==> src/rtl/alu_pkg.sv <==
// Shared types for the bit-serial ALU sequencer: opcode encoding and controller states.
package alu_pkg;

    typedef enum logic [2:0] {
        OP_AND = 3'b000,
        OP_OR  = 3'b001,
        OP_XOR = 3'b010,
        OP_NOT = 3'b011,
        OP_SHL = 3'b100
    } opsel_e;

    typedef enum logic [1:0] {
        S_IDLE = 2'b00,
        S_RUN  = 2'b01,
        S_DONE = 2'b10
    } sctl_state_e;

endpackage

==> src/rtl/serial_alu_ctrl.sv <==
// Bit-serial sequencer: feeds one operand bit per clock (LSB first) through the external
// 1-bit logic/shift slice, chains its carry and assembles the WIDTH-bit result.
module serial_alu_ctrl
    import alu_pkg::*;
#(
    parameter int WIDTH = 8
) (
    input  logic             clk,
    input  logic             rst,
    input  logic             start,
    input  logic             abort,
    input  logic [WIDTH-1:0] a,
    input  logic [WIDTH-1:0] b,
    input  logic [2:0]       opsel,
    input  logic             sin,
    output logic             busy,
    output logic             done,
    output logic [WIDTH-1:0] result,
    output logic             cout,
    output logic             slice_op1,
    output logic             slice_op2,
    output logic [2:0]       slice_opsel,
    output logic             slice_cin,
    input  logic             slice_result,
    input  logic             slice_cout
);

    localparam int CW = $clog2(WIDTH);
    localparam logic [CW-1:0] LAST_CNT = CW'(WIDTH - 1);

    sctl_state_e      state;
    sctl_state_e      next_state;
    logic [WIDTH-1:0] a_sh;
    logic [WIDTH-1:0] b_sh;
    logic [WIDTH-1:0] acc;
    logic             carry;
    logic [CW-1:0]    cnt;
    logic [2:0]       op_q;
    logic             in_run;
    logic             accept;
    logic             last_bit;

    assign in_run   = (state == S_RUN);
    // Start is only honoured between operations; start together with abort is dropped.
    assign accept   = start && !abort && ((state == S_IDLE) || (state == S_DONE));
    assign last_bit = (cnt == LAST_CNT);

    // State register.
    always_ff @(posedge clk or posedge rst) begin
        if (rst) begin
            state <= S_IDLE;
        end else begin
            state <= next_state;
        end
    end

    // Next-state logic; abort wins over completion on the last bit.
    always_comb begin
        next_state = state;
        case (state)
            S_IDLE: begin
                if (accept) next_state = S_RUN;
                else        next_state = S_IDLE;
            end
            S_RUN: begin
                if (abort)         next_state = S_IDLE;
                else if (last_bit) next_state = S_DONE;
                else               next_state = S_RUN;
            end
            S_DONE: begin
                if (accept) next_state = S_RUN;
                else        next_state = S_IDLE;
            end
            default: next_state = S_IDLE;
        endcase
    end

    // Operand shifters, accumulator, carry chain and bit counter.
    always_ff @(posedge clk or posedge rst) begin
        if (rst) begin
            a_sh  <= '0;
            b_sh  <= '0;
            acc   <= '0;
            carry <= 1'b0;
            cnt   <= '0;
            op_q  <= 3'b000;
        end else if (accept) begin
            a_sh  <= a;
            b_sh  <= b;
            op_q  <= opsel;
            carry <= sin;
            cnt   <= '0;
        end else if (in_run) begin
            a_sh  <= {1'b0, a_sh[WIDTH-1:1]};
            b_sh  <= {1'b0, b_sh[WIDTH-1:1]};
            acc   <= {slice_result, acc[WIDTH-1:1]};
            carry <= slice_cout;
            cnt   <= cnt + CW'(1);
        end else begin
            a_sh  <= a_sh;
        end
    end

    // Published result and carry-out, updated only on an un-aborted last bit.
    always_ff @(posedge clk or posedge rst) begin
        if (rst) begin
            result <= '0;
            cout   <= 1'b0;
        end else if (in_run && last_bit && !abort) begin
            result <= {slice_result, acc[WIDTH-1:1]};
            cout   <= slice_cout;
        end else begin
            result <= result;
        end
    end

    assign busy        = in_run;
    assign done        = (state == S_DONE);
    assign slice_op1   = a_sh[0];
    assign slice_op2   = b_sh[0];
    assign slice_opsel = in_run ? op_q : 3'b000;
    assign slice_cin   = carry;

endmodule

==> config.mk <==
export PLATFORM = asap7
export DESIGN_NAME = serial_alu_ctrl
export DESIGN_NICKNAME = d
export VERILOG_FILES = /design/src/rtl/alu_pkg.sv /design/src/rtl/serial_alu_ctrl.sv
export SDC_FILE = /design/constraint.sdc
export NUM_CORES = 1
export LEC_CHECK = 0
export ABC_AREA = 1
export BUFFER_PORTS_ARGS = -buffer_cell BUFx2_ASAP7_75t_R
export CAP_MARGIN = 20
export CORE_MARGIN = 1
export CORE_UTILIZATION = 55
export CORNER = BC
export CTS_CLUSTER_DIAMETER = 8
export DETAILED_ROUTE_END_ITERATION = 12
export PLACE_DENSITY_LB_ADDON = 0.05
export SLEW_MARGIN = 20
export SYNTH_ARGS = -nofsm -noshare
export SYNTH_HDL_FRONTEND = slang
export SYNTH_SLANG_ARGS = --single-unit
==> constraint.sdc <==
# times in ps, capacitances in fF
create_clock -name clk -period 240 [get_ports clk]
set_input_delay 24 -clock clk [delete_from_list [all_inputs] [get_ports clk]]
set_output_delay 24 -clock clk [all_outputs]
set_load 2 [all_outputs]
==> run summary, run 1 <==
The combined global-route utilization of all metal layers came out at 7.36%. The buffering stage count on the worst path with inverters included is 1. The die width was 10.1 um; the die height was 10.1 um.

For hold timing, the worst endpoint is cout$_DFFE_PP0P_. The clock period minus worst slack is 222 ps, and the number of nets with antenna violations after detailed routing is 0. In this run the core area contains 29 standard-cell rows. Most repeated cell in the gate-level netlist after synthesis: DFFASRHQNx1_ASAP7_75t_R. Length in cells of the worst reg-to-reg path: 5. For this run, the slowest stage of the critical path takes 68 ps. Startpoint of the most critical register-to-register path: state[0]$_DFF_PP0_. The average footprint of a synthesized cell was 0.155 um^2. First-pass GRT wire length: 954 um.

The signal on the critical path passes through NAND2x2 -> NOR2x1 -> BUFx2. Counting flops and latches in the post-synthesis netlist gives 41. TritonCTS built the clock tree. Number of placed instances with taps included: 363. The synthesis-to-layout area growth came out at 21.2%.

The worst setup path is captured at a primary output. Worst-case register-to-register setup slack: 43 ps. For this design the total switching power over the nets is 350 uW. In the detailed route, the total length drawn on M3 is 250 um. The summed instance area of the synthesized netlist was 35.8 um^2; the sum of M4 wire segment lengths after detailed routing was 51 um. In the final design database the tool counted 358 nets. The clock-pin slew reported for the worst setup and hold paths after clock tree synthesis was 28 ps.

Summed over all cells, the static leakage comes to 0.0196 uW. After the flow finishes, the layout carries non-filler instances totaling 391. For the worst setup path, the data arrival time is 198 ps. The floorplan step defined a die boundary enclosing 101 um^2. The total clock buffers created by CTS was 5; the setup TNS after final layout was 0 ps. Buffers placed on the I/O ports in this run total 42. The routed layout has 2209 vias. The number of global-route vias before repair is 2182, and the transition time of the tightest slew-check pin is 110 ps. The count of antenna diodes in the layout is 0. In the post-route analysis, the smallest setup slack over all paths is 18.1 ps. In the routed design, unresolved DRC markers number 0. Internal power comes to 549 uW.

On the final layout, the worst hold slack is 2.12 ps. Entering global routing, the biggest net connects 42 pins. The worst setup path is launched from a register.

Path category of the worst min-delay check: input port to register. Of the synthesized area, sequential elements account for 43.4%. No sink is reached through more buffers than the 2 on the longest clock path.

Among cell families on the critical path, the largest total delay comes from simple AND/OR/NAND/NOR gates. Clock net sink count: 41. The placeable core region is 62.6 um^2, and the share of the synthesized area in the top cell type is 43.4%. Summed over all layers, the global routing overflow is 0. The run gives 6 as the detailed-routing iteration count for the pre-antenna-repair pass. The per-cell via count in the routed design works out to 5.65.

The library cell occupying the most area in the post-synthesis netlist is DFFASRHQNx1_ASAP7_75t_R. The hold path startpoint is slice_cout. Initial core utilization: 57.2%. For the detailed placer's ending HPWL, the log shows 381 um.

Sorting the synthesized cells by area gives the leading types as DFFASRHQNx1_ASAP7_75t_R (43%), NAND3x1_ASAP7_75t_R (11%), NAND2x1_ASAP7_75t_R (8.6%), NOR3x1_ASAP7_75t_R (7.6%), AOI21x1_ASAP7_75t_R (4.9%). The detailed-route wire length per cell works out to 1.41 um. For the number of top-level design ports, the log shows 43. By startpoint and endpoint, the worst setup path is classified as register to primary output. Setup repair after global routing left no endpoint under its margin. The max-slew violation count is 0. For this block, the routed nets add up to 552 um of wire. The worst-case IR drop observed on VDD is 4.10 mV.

For the routability congestion estimate, the log shows 0.522. Hold path depth: 3. The number of warnings reported in the yosys synthesis log is 1. The run gives 2 as the number of H-tree levels.

The number of endpoints failing setup at the final stage was 0; the number of library cell types mapped by synthesis was 25. The flow ran to the end, and the final reports show no timing, DRC or antenna violations. The run gives 0 as the final-report hold violation count.

The fraction of final layout cells with drive strength greater than 1 is 25.5%. The clock group share of total power is 19.3%. Capture point of the worst reg-to-reg path: b_sh[7]$_DFFE_PP0P_. The worst path uses 92.4% of the clock period. At the placement stage, the worst setup path has a slack of 47.3 ps.

The commonest cells after synthesis are DFFASRHQNx1_ASAP7_75t_R (41), INVx1_ASAP7_75t_R (35), NAND2x1_ASAP7_75t_R (35), NAND3x1_ASAP7_75t_R (25), NOR3x1_ASAP7_75t_R (17). The worst slew margin relative to its limit is 65.7%, and the switching power as a share of total power is 38.9%. For the worst setup path, the data required time is 216 ps. In this run the worst setup path begins at state[1]$_DFF_PP0_.

The tree is rooted in a BUFx2_ASAP7_75t_R. In the synthesized netlist the dominant register cell turns out to be DFFASRHQNx1_ASAP7_75t_R. For the achievable frequency, the log shows 4510 MHz. Clock skew on the completed layout was measured at 3.95 ps. For this design, the slowest cell found on the critical path is DFFASRHQNx1_ASAP7_75t_R. In this run, the number of DRC markers left after iteration 0 of detailed routing was 38. The post-route M2 wirelength is 229 um. The number of violations of the max-capacitance limit was 0; the async set or reset register ratio after synthesis was 100%. The critical-path maximum fanout came out at 21.

The synthesized instance count is 231, and the sequential group share of total power is 42.5%. Combinational logic burns 38.2% of the power. In this run the power density over the cells is 20700 mW/mm^2. The clock insertion delay at the later pin of the skew report was 40 ps.
registers in the layout, summed over array words and instances, names as in the netlist:
name / flops
a_sh: 8
acc: 7
b_sh: 8
cnt: 3
cout: 1
op_q: 3
result: 8
slice_cin: 1
state: 2
how the worst max path moves through the flow:
stage	slack [ps]	depth (start not counted)	end
after floorplan	87	5	cout$_DFFE_PP0P_
after global placement	49	5	op_q[1]$_DFFE_PP0P_
after detailed placement	47	5	op_q[1]$_DFFE_PP0P_
after CTS	17	3	slice_opsel[2]
after global routing	9	3	slice_opsel[2]
final	18	3	slice_opsel[2]
power groups by stage:
stage	Clock, uW	Sequential, uW	Combinational, uW
2_1_floorplan	0	385	294
6_report	173	383	344
4_1_cts	175	383	346
5_1_grt	182	388	363
3_5_place_dp	0	390	337
3_3_place_gp	0	390	335
placed cells by master, fill, tap and decap left out:
| cell type | count |
|---|---|
| INVx1_ASAP7_75t_R | 35 |
| BUFx3_ASAP7_75t_R | 3 |
| BUFx12_ASAP7_75t_R | 2 |
| AND3x2_ASAP7_75t_R | 1 |
| BUFx6f_ASAP7_75t_R | 1 |
| BUFx2_ASAP7_75t_R | 68 |
| INVx5_ASAP7_75t_R | 1 |
| INVx3_ASAP7_75t_R | 1 |
| NOR3x2_ASAP7_75t_R | 1 |
| AO21x1_ASAP7_75t_R | 8 |
| NAND3x1_ASAP7_75t_R | 25 |
| INVx4_ASAP7_75t_R | 1 |
| NAND3x2_ASAP7_75t_R | 1 |
| NOR3x1_ASAP7_75t_R | 17 |
| NAND2x2_ASAP7_75t_R | 2 |
| AND3x1_ASAP7_75t_R | 1 |
| AOI21x1_ASAP7_75t_R | 15 |
| AND2x2_ASAP7_75t_R | 1 |
| NOR2x1_ASAP7_75t_R | 16 |
| TIEHIx1_ASAP7_75t_R | 41 |
| NAND2x1_ASAP7_75t_R | 35 |
| OAI21x1_ASAP7_75t_R | 14 |
| NOR2x2_ASAP7_75t_R | 2 |
| DFFASRHQNx1_ASAP7_75t_R | 41 |
per-layer routing:
| layer | part of all wire [%] | global-route usage [%] | up-vias |
|---|---|---|---|
| M7 | 0 | 0 | - |
| M6 | 0 | 0 | 0 |
| M5 | 3.8 | 2.45 | 0 |
| M4 | 9.2 | 3.04 | 22 |
| M3 | 45 | 14.0 | 103 |
| M2 | 41 | 16.7 | 1201 |
| M1 | - | - | 883 |
cell type report:
type                            count  area (um^2)
Fill cell                         338         19.2
Clock buffer                        8        0.904
Multi-Input combinational cell    139         16.7
Inverter                           38         1.79
Timing Repair Buffer               66         4.93
Tap cell                           58         1.69
Tie cell                           41         1.79
Sequential cell                    41         15.5
worst min-delay path, cell delays in order:
cell and delay, ps:
BUFx2_ASAP7_75t_R 13, NAND3x1_ASAP7_75t_R 12, NAND2x1_ASAP7_75t_R 6
cell families (layout without fill, tap and decap cells):
| kind of cell | count (synthesis) | after routing | share of synthesized area, % |
|---|---|---|---|
| DFF | 41 | 41 | 43.4 |
| buffers and inverters | 50 | 112 | 9.70 |
| and+or+nand+nor | 102 | 102 | 35.3 |
| AOI/OAI and AO/OA | 37 | 37 | 11.4 |
| other | 1 | 41 | 0.122 |
stage by stage:
stage / power (uW) / area (um^2) / utilization (%)
2_1_floorplan: 678 / 37.5 / -
3_3_place_gp: 724 / 41.0 / 65.5
3_5_place_dp: 727 / 41.0 / 65.5
4_1_cts: 904 / 43.4 / 69.3
5_1_grt: 933 / 43.4 / 69.3
6_report: 900 / 43.4 / 69.3
timing repair:
action,in CTS,in global routing
hold endpoints to repair,20,0
hold buffers,20,0
resized for setup,0,0
setup buffers,0,0
No activity file was read; power rests on OpenSTA's default activity.
==> run 2, diff against run 1 <==
--- a/config.mk
+++ b/config.mk
@@ -11,6 +11,7 @@
 export CORE_MARGIN = 1
 export CORE_UTILIZATION = 55
 export CORNER = BC
+export CTS_BUF_LIST = BUFx16f_ASAP7_75t_R
 export CTS_CLUSTER_DIAMETER = 8
 export DETAILED_ROUTE_END_ITERATION = 12
 export PLACE_DENSITY_LB_ADDON = 0.05
==> run summary, run 2 (synthesis results as in run 1) <==
The die height was 10.1 um (unchanged). The critical path in this run is classified as register to primary output. The number of buffers between clock root and the deepest sink came out at 2 (unchanged). The run gives 930 um (-2.5%) as the first-pass GRT wire length. The final cell area excluding filler cells was 42.8 um^2 (-1.4%). The clock period minus worst slack was 209 ps (-12.9 ps); the setup TNS after final layout was 0 ps (unchanged). For the count of vias placed by the detailed router, the log shows 2086 (-5.6%). In this run the clock root is driven by a BUFx16f_ASAP7_75t_R. For the total setup buffers inserted after CTS, the log shows 0 (unchanged). The detailed placer's ending HPWL came out at 381 um (unchanged). The number of H-tree levels is 2 (unchanged), and the number of global-route vias before repair is 2101 (-3.7%). The per-cell via count in the routed design came out at 5.62 (-0.48%). The tightest min-delay check is of the input port to register type. The tools report the detailed-routing iteration count for the pre-antenna-repair pass as 6 (unchanged).

Leaving out fill and tap cells, the most frequent cell in the layout is BUFx2_ASAP7_75t_R. The routability congestion estimate was 0.522 (unchanged). The final-report hold violation count is 0 (unchanged).

The logs give 2.21 ps (-1.74 ps) for the final worst clock skew and 66.4% (+0.64 points) for the worst slew margin relative to its limit. The clock insertion delay at the later pin of the skew report was 32 ps (-8 ps); the pin count of the biggest net entering global routing was 42 (unchanged). Number of endpoints failing setup at the final stage: 0 (unchanged).

For the number of cells upsized or downsized after cts, the log shows 0 (unchanged). Number of violations of the max-capacitance limit: 0 (unchanged). The row count is 29 (unchanged), and the number of nets in the finished design is 338 (-5.6%). The critical-path maximum fanout works out to 21 (unchanged). In this run the most critical hold path is launched from opsel[1]. The die footprint came out at 101 um^2 (unchanged).

The fraction of final layout cells with drive strength greater than 1 is 20.4% (-5.1 points). For the count of antenna diodes in the layout, the log shows 0 (unchanged). The library cells used most frequently in the layout, excluding fill and tap cells, are BUFx2_ASAP7_75t_R (42), DFFASRHQNx1_ASAP7_75t_R (41), TIEHIx1_ASAP7_75t_R (41).

The tools report the worst-case register-to-register setup slack as 43 ps (about the same). Clock net sink count: 41 (unchanged). In the final layout, the registers with the most flip-flops are a_sh: 8 flops, b_sh: 8 flops, result: 8 flops. The DRC marker count from the first detailed-route iteration was 35 (-7.9%).

Total power density per cell area: 23800 mW/mm^2 (+15%). Capture point of the worst reg-to-reg path: op_q[0]$_DFFE_PP0P_. The die width was 10.1 um (unchanged); the post-cts hold buffer count was 0 (-100%). The worst setup path is captured at a primary output.

The length in cells of the worst reg-to-reg path was 5 (unchanged); the total length of routed wires was 542 um (-1.8%). The detailed-route wire length per cell came out at 1.46 um (+3.5%). For the initial core utilization, the log shows 57.2% (unchanged). The total DRC errors in the routed layout was 0 (unchanged); the number of top-level design ports was 43 (unchanged). The run gives 4780 MHz (+6.2%) as the achievable frequency. The run gives 0 (unchanged) as the number of nets with antenna violations after detailed routing. The startpoint of the most critical register-to-register path is state[0]$_DFF_PP0_.

The run finished with clean final reports. TritonCTS built the clock tree. Worst hold endpoint: op_q[1]$_DFFE_PP0P_. The clock-pin slew reported for the worst setup and hold paths after clock tree synthesis is 9 ps (-18 ps). The run gives 5 (unchanged) as the total clock buffers created by CTS. The placeable core region is 62.6 um^2 (unchanged). The run gives 1020 uW (+13%) as the post-route total power.

The hold path depth came out at 3 (unchanged). Highest ir drop seen on vdd: 6.22 mV (+52%). The worst setup path is launched from a register. The logs give 7.19% (-0.17 points) for the combined global-route utilization of all metal layers and 41.0 um^2 (unchanged) for the post-placement cell area.

For the residual overflow from global routing, the log shows 0 (unchanged). The final cycle utilization of the critical path is 87.1% (-5.4 points). For the max-slew violation count, the log shows 0 (unchanged). The logs give 185 ps (-13 ps) for the arrival time at the worst endpoint and 0.0197 uW (+0.64%) for the leakage power. The total of buffers placed on input and output ports is 42 (unchanged).

The transition time of the tightest slew-check pin was 108 ps (-2.06 ps); the required time reported for the critical path endpoint was 216 ps (about the same). Setup repair after global routing left no endpoint under its margin. The synthesis-to-layout area growth works out to 19.6%.
-- run 2: cell types whose count changed in the layout (fill, tap and decap cells not counted) --
cell / previous run / this run
BUFx16f_ASAP7_75t_R: 0 / 5
BUFx2_ASAP7_75t_R: 68 / 42
BUFx12_ASAP7_75t_R: 2 / 0
INVx1_ASAP7_75t_R: 35 / 36
INVx2_ASAP7_75t_R: 0 / 2
-- run 2: through the flow --
step,util (%),cells,setup WS (ps),hold slack (ps)
floorplan,-,271,87.1,26.4
global placement,65.5,363,48.8,39.4
detailed placement,65.5,363,47.3,39.4
CTS,68.4,371,30.0,5.61
global route,68.4,371,24.3,5.48
finish,68.4,371,31.0,5.79
-- run 2: layer usage --
metal | GRT usage (%) | wire length, um
M6 | 0 | 0
M4 | 2.76 | 50
M3 | 13.6 | 244
M7 | 0 | 0
M5 | 2.45 | 21
M2 | 16.6 | 225
-- run 2: final cells by class --
cell class | count | area [um^2]
sequential | 41 | 15.5
inverter | 38 | 1.79
tap | 58 | 1.69
tie | 41 | 1.79
clock buffer | 5 | 1.60
clock inverter | 3 | 0.160
fill | 348 | 19.8
multi-input combinational | 139 | 16.7
timing repair buffer | 46 | 3.47
-- run 2: report_power, final --
| part | switching [uW] | internal [uW] | total (uW) | leakage (uW) |
|---|---|---|---|---|
| logic | 207 | 130 | 337 | 0.0135 |
| registers | 58.7 | 328 | 387 | 0.00448 |
| clock network | 104 | 193 | 297 | 0.00171 |
| total | 369 | 651 | 1020 | 0.0197 |
-- run 2: how the worst max path moves through the flow --
| stage | startpoint | end | slack [ps] | depth (start not counted) |
|---|---|---|---|---|
| 2_1_floorplan | cnt[0]$_DFFE_PP0P_ | cout$_DFFE_PP0P_ | 87 | 5 |
| 3_3_place_gp | state[0]$_DFF_PP0_ | op_q[1]$_DFFE_PP0P_ | 49 | 5 |
| 3_5_place_dp | state[0]$_DFF_PP0_ | op_q[1]$_DFFE_PP0P_ | 47 | 5 |
| 4_1_cts | state[1]$_DFF_PP0_ | slice_opsel[2] | 30 | 3 |
| 5_1_grt | state[1]$_DFF_PP0_ | slice_opsel[2] | 24 | 3 |
| 6_report | state[1]$_DFF_PP0_ | slice_opsel[2] | 31 | 3 |
-- run 2: critical path, cell delays in order, from the launching register on --
cell	delay [ps]
DFFASRHQNx1_ASAP7_75t_R	63
NAND2x2_ASAP7_75t_R	54
NOR2x1_ASAP7_75t_R	15
BUFx2_ASAP7_75t_R	19
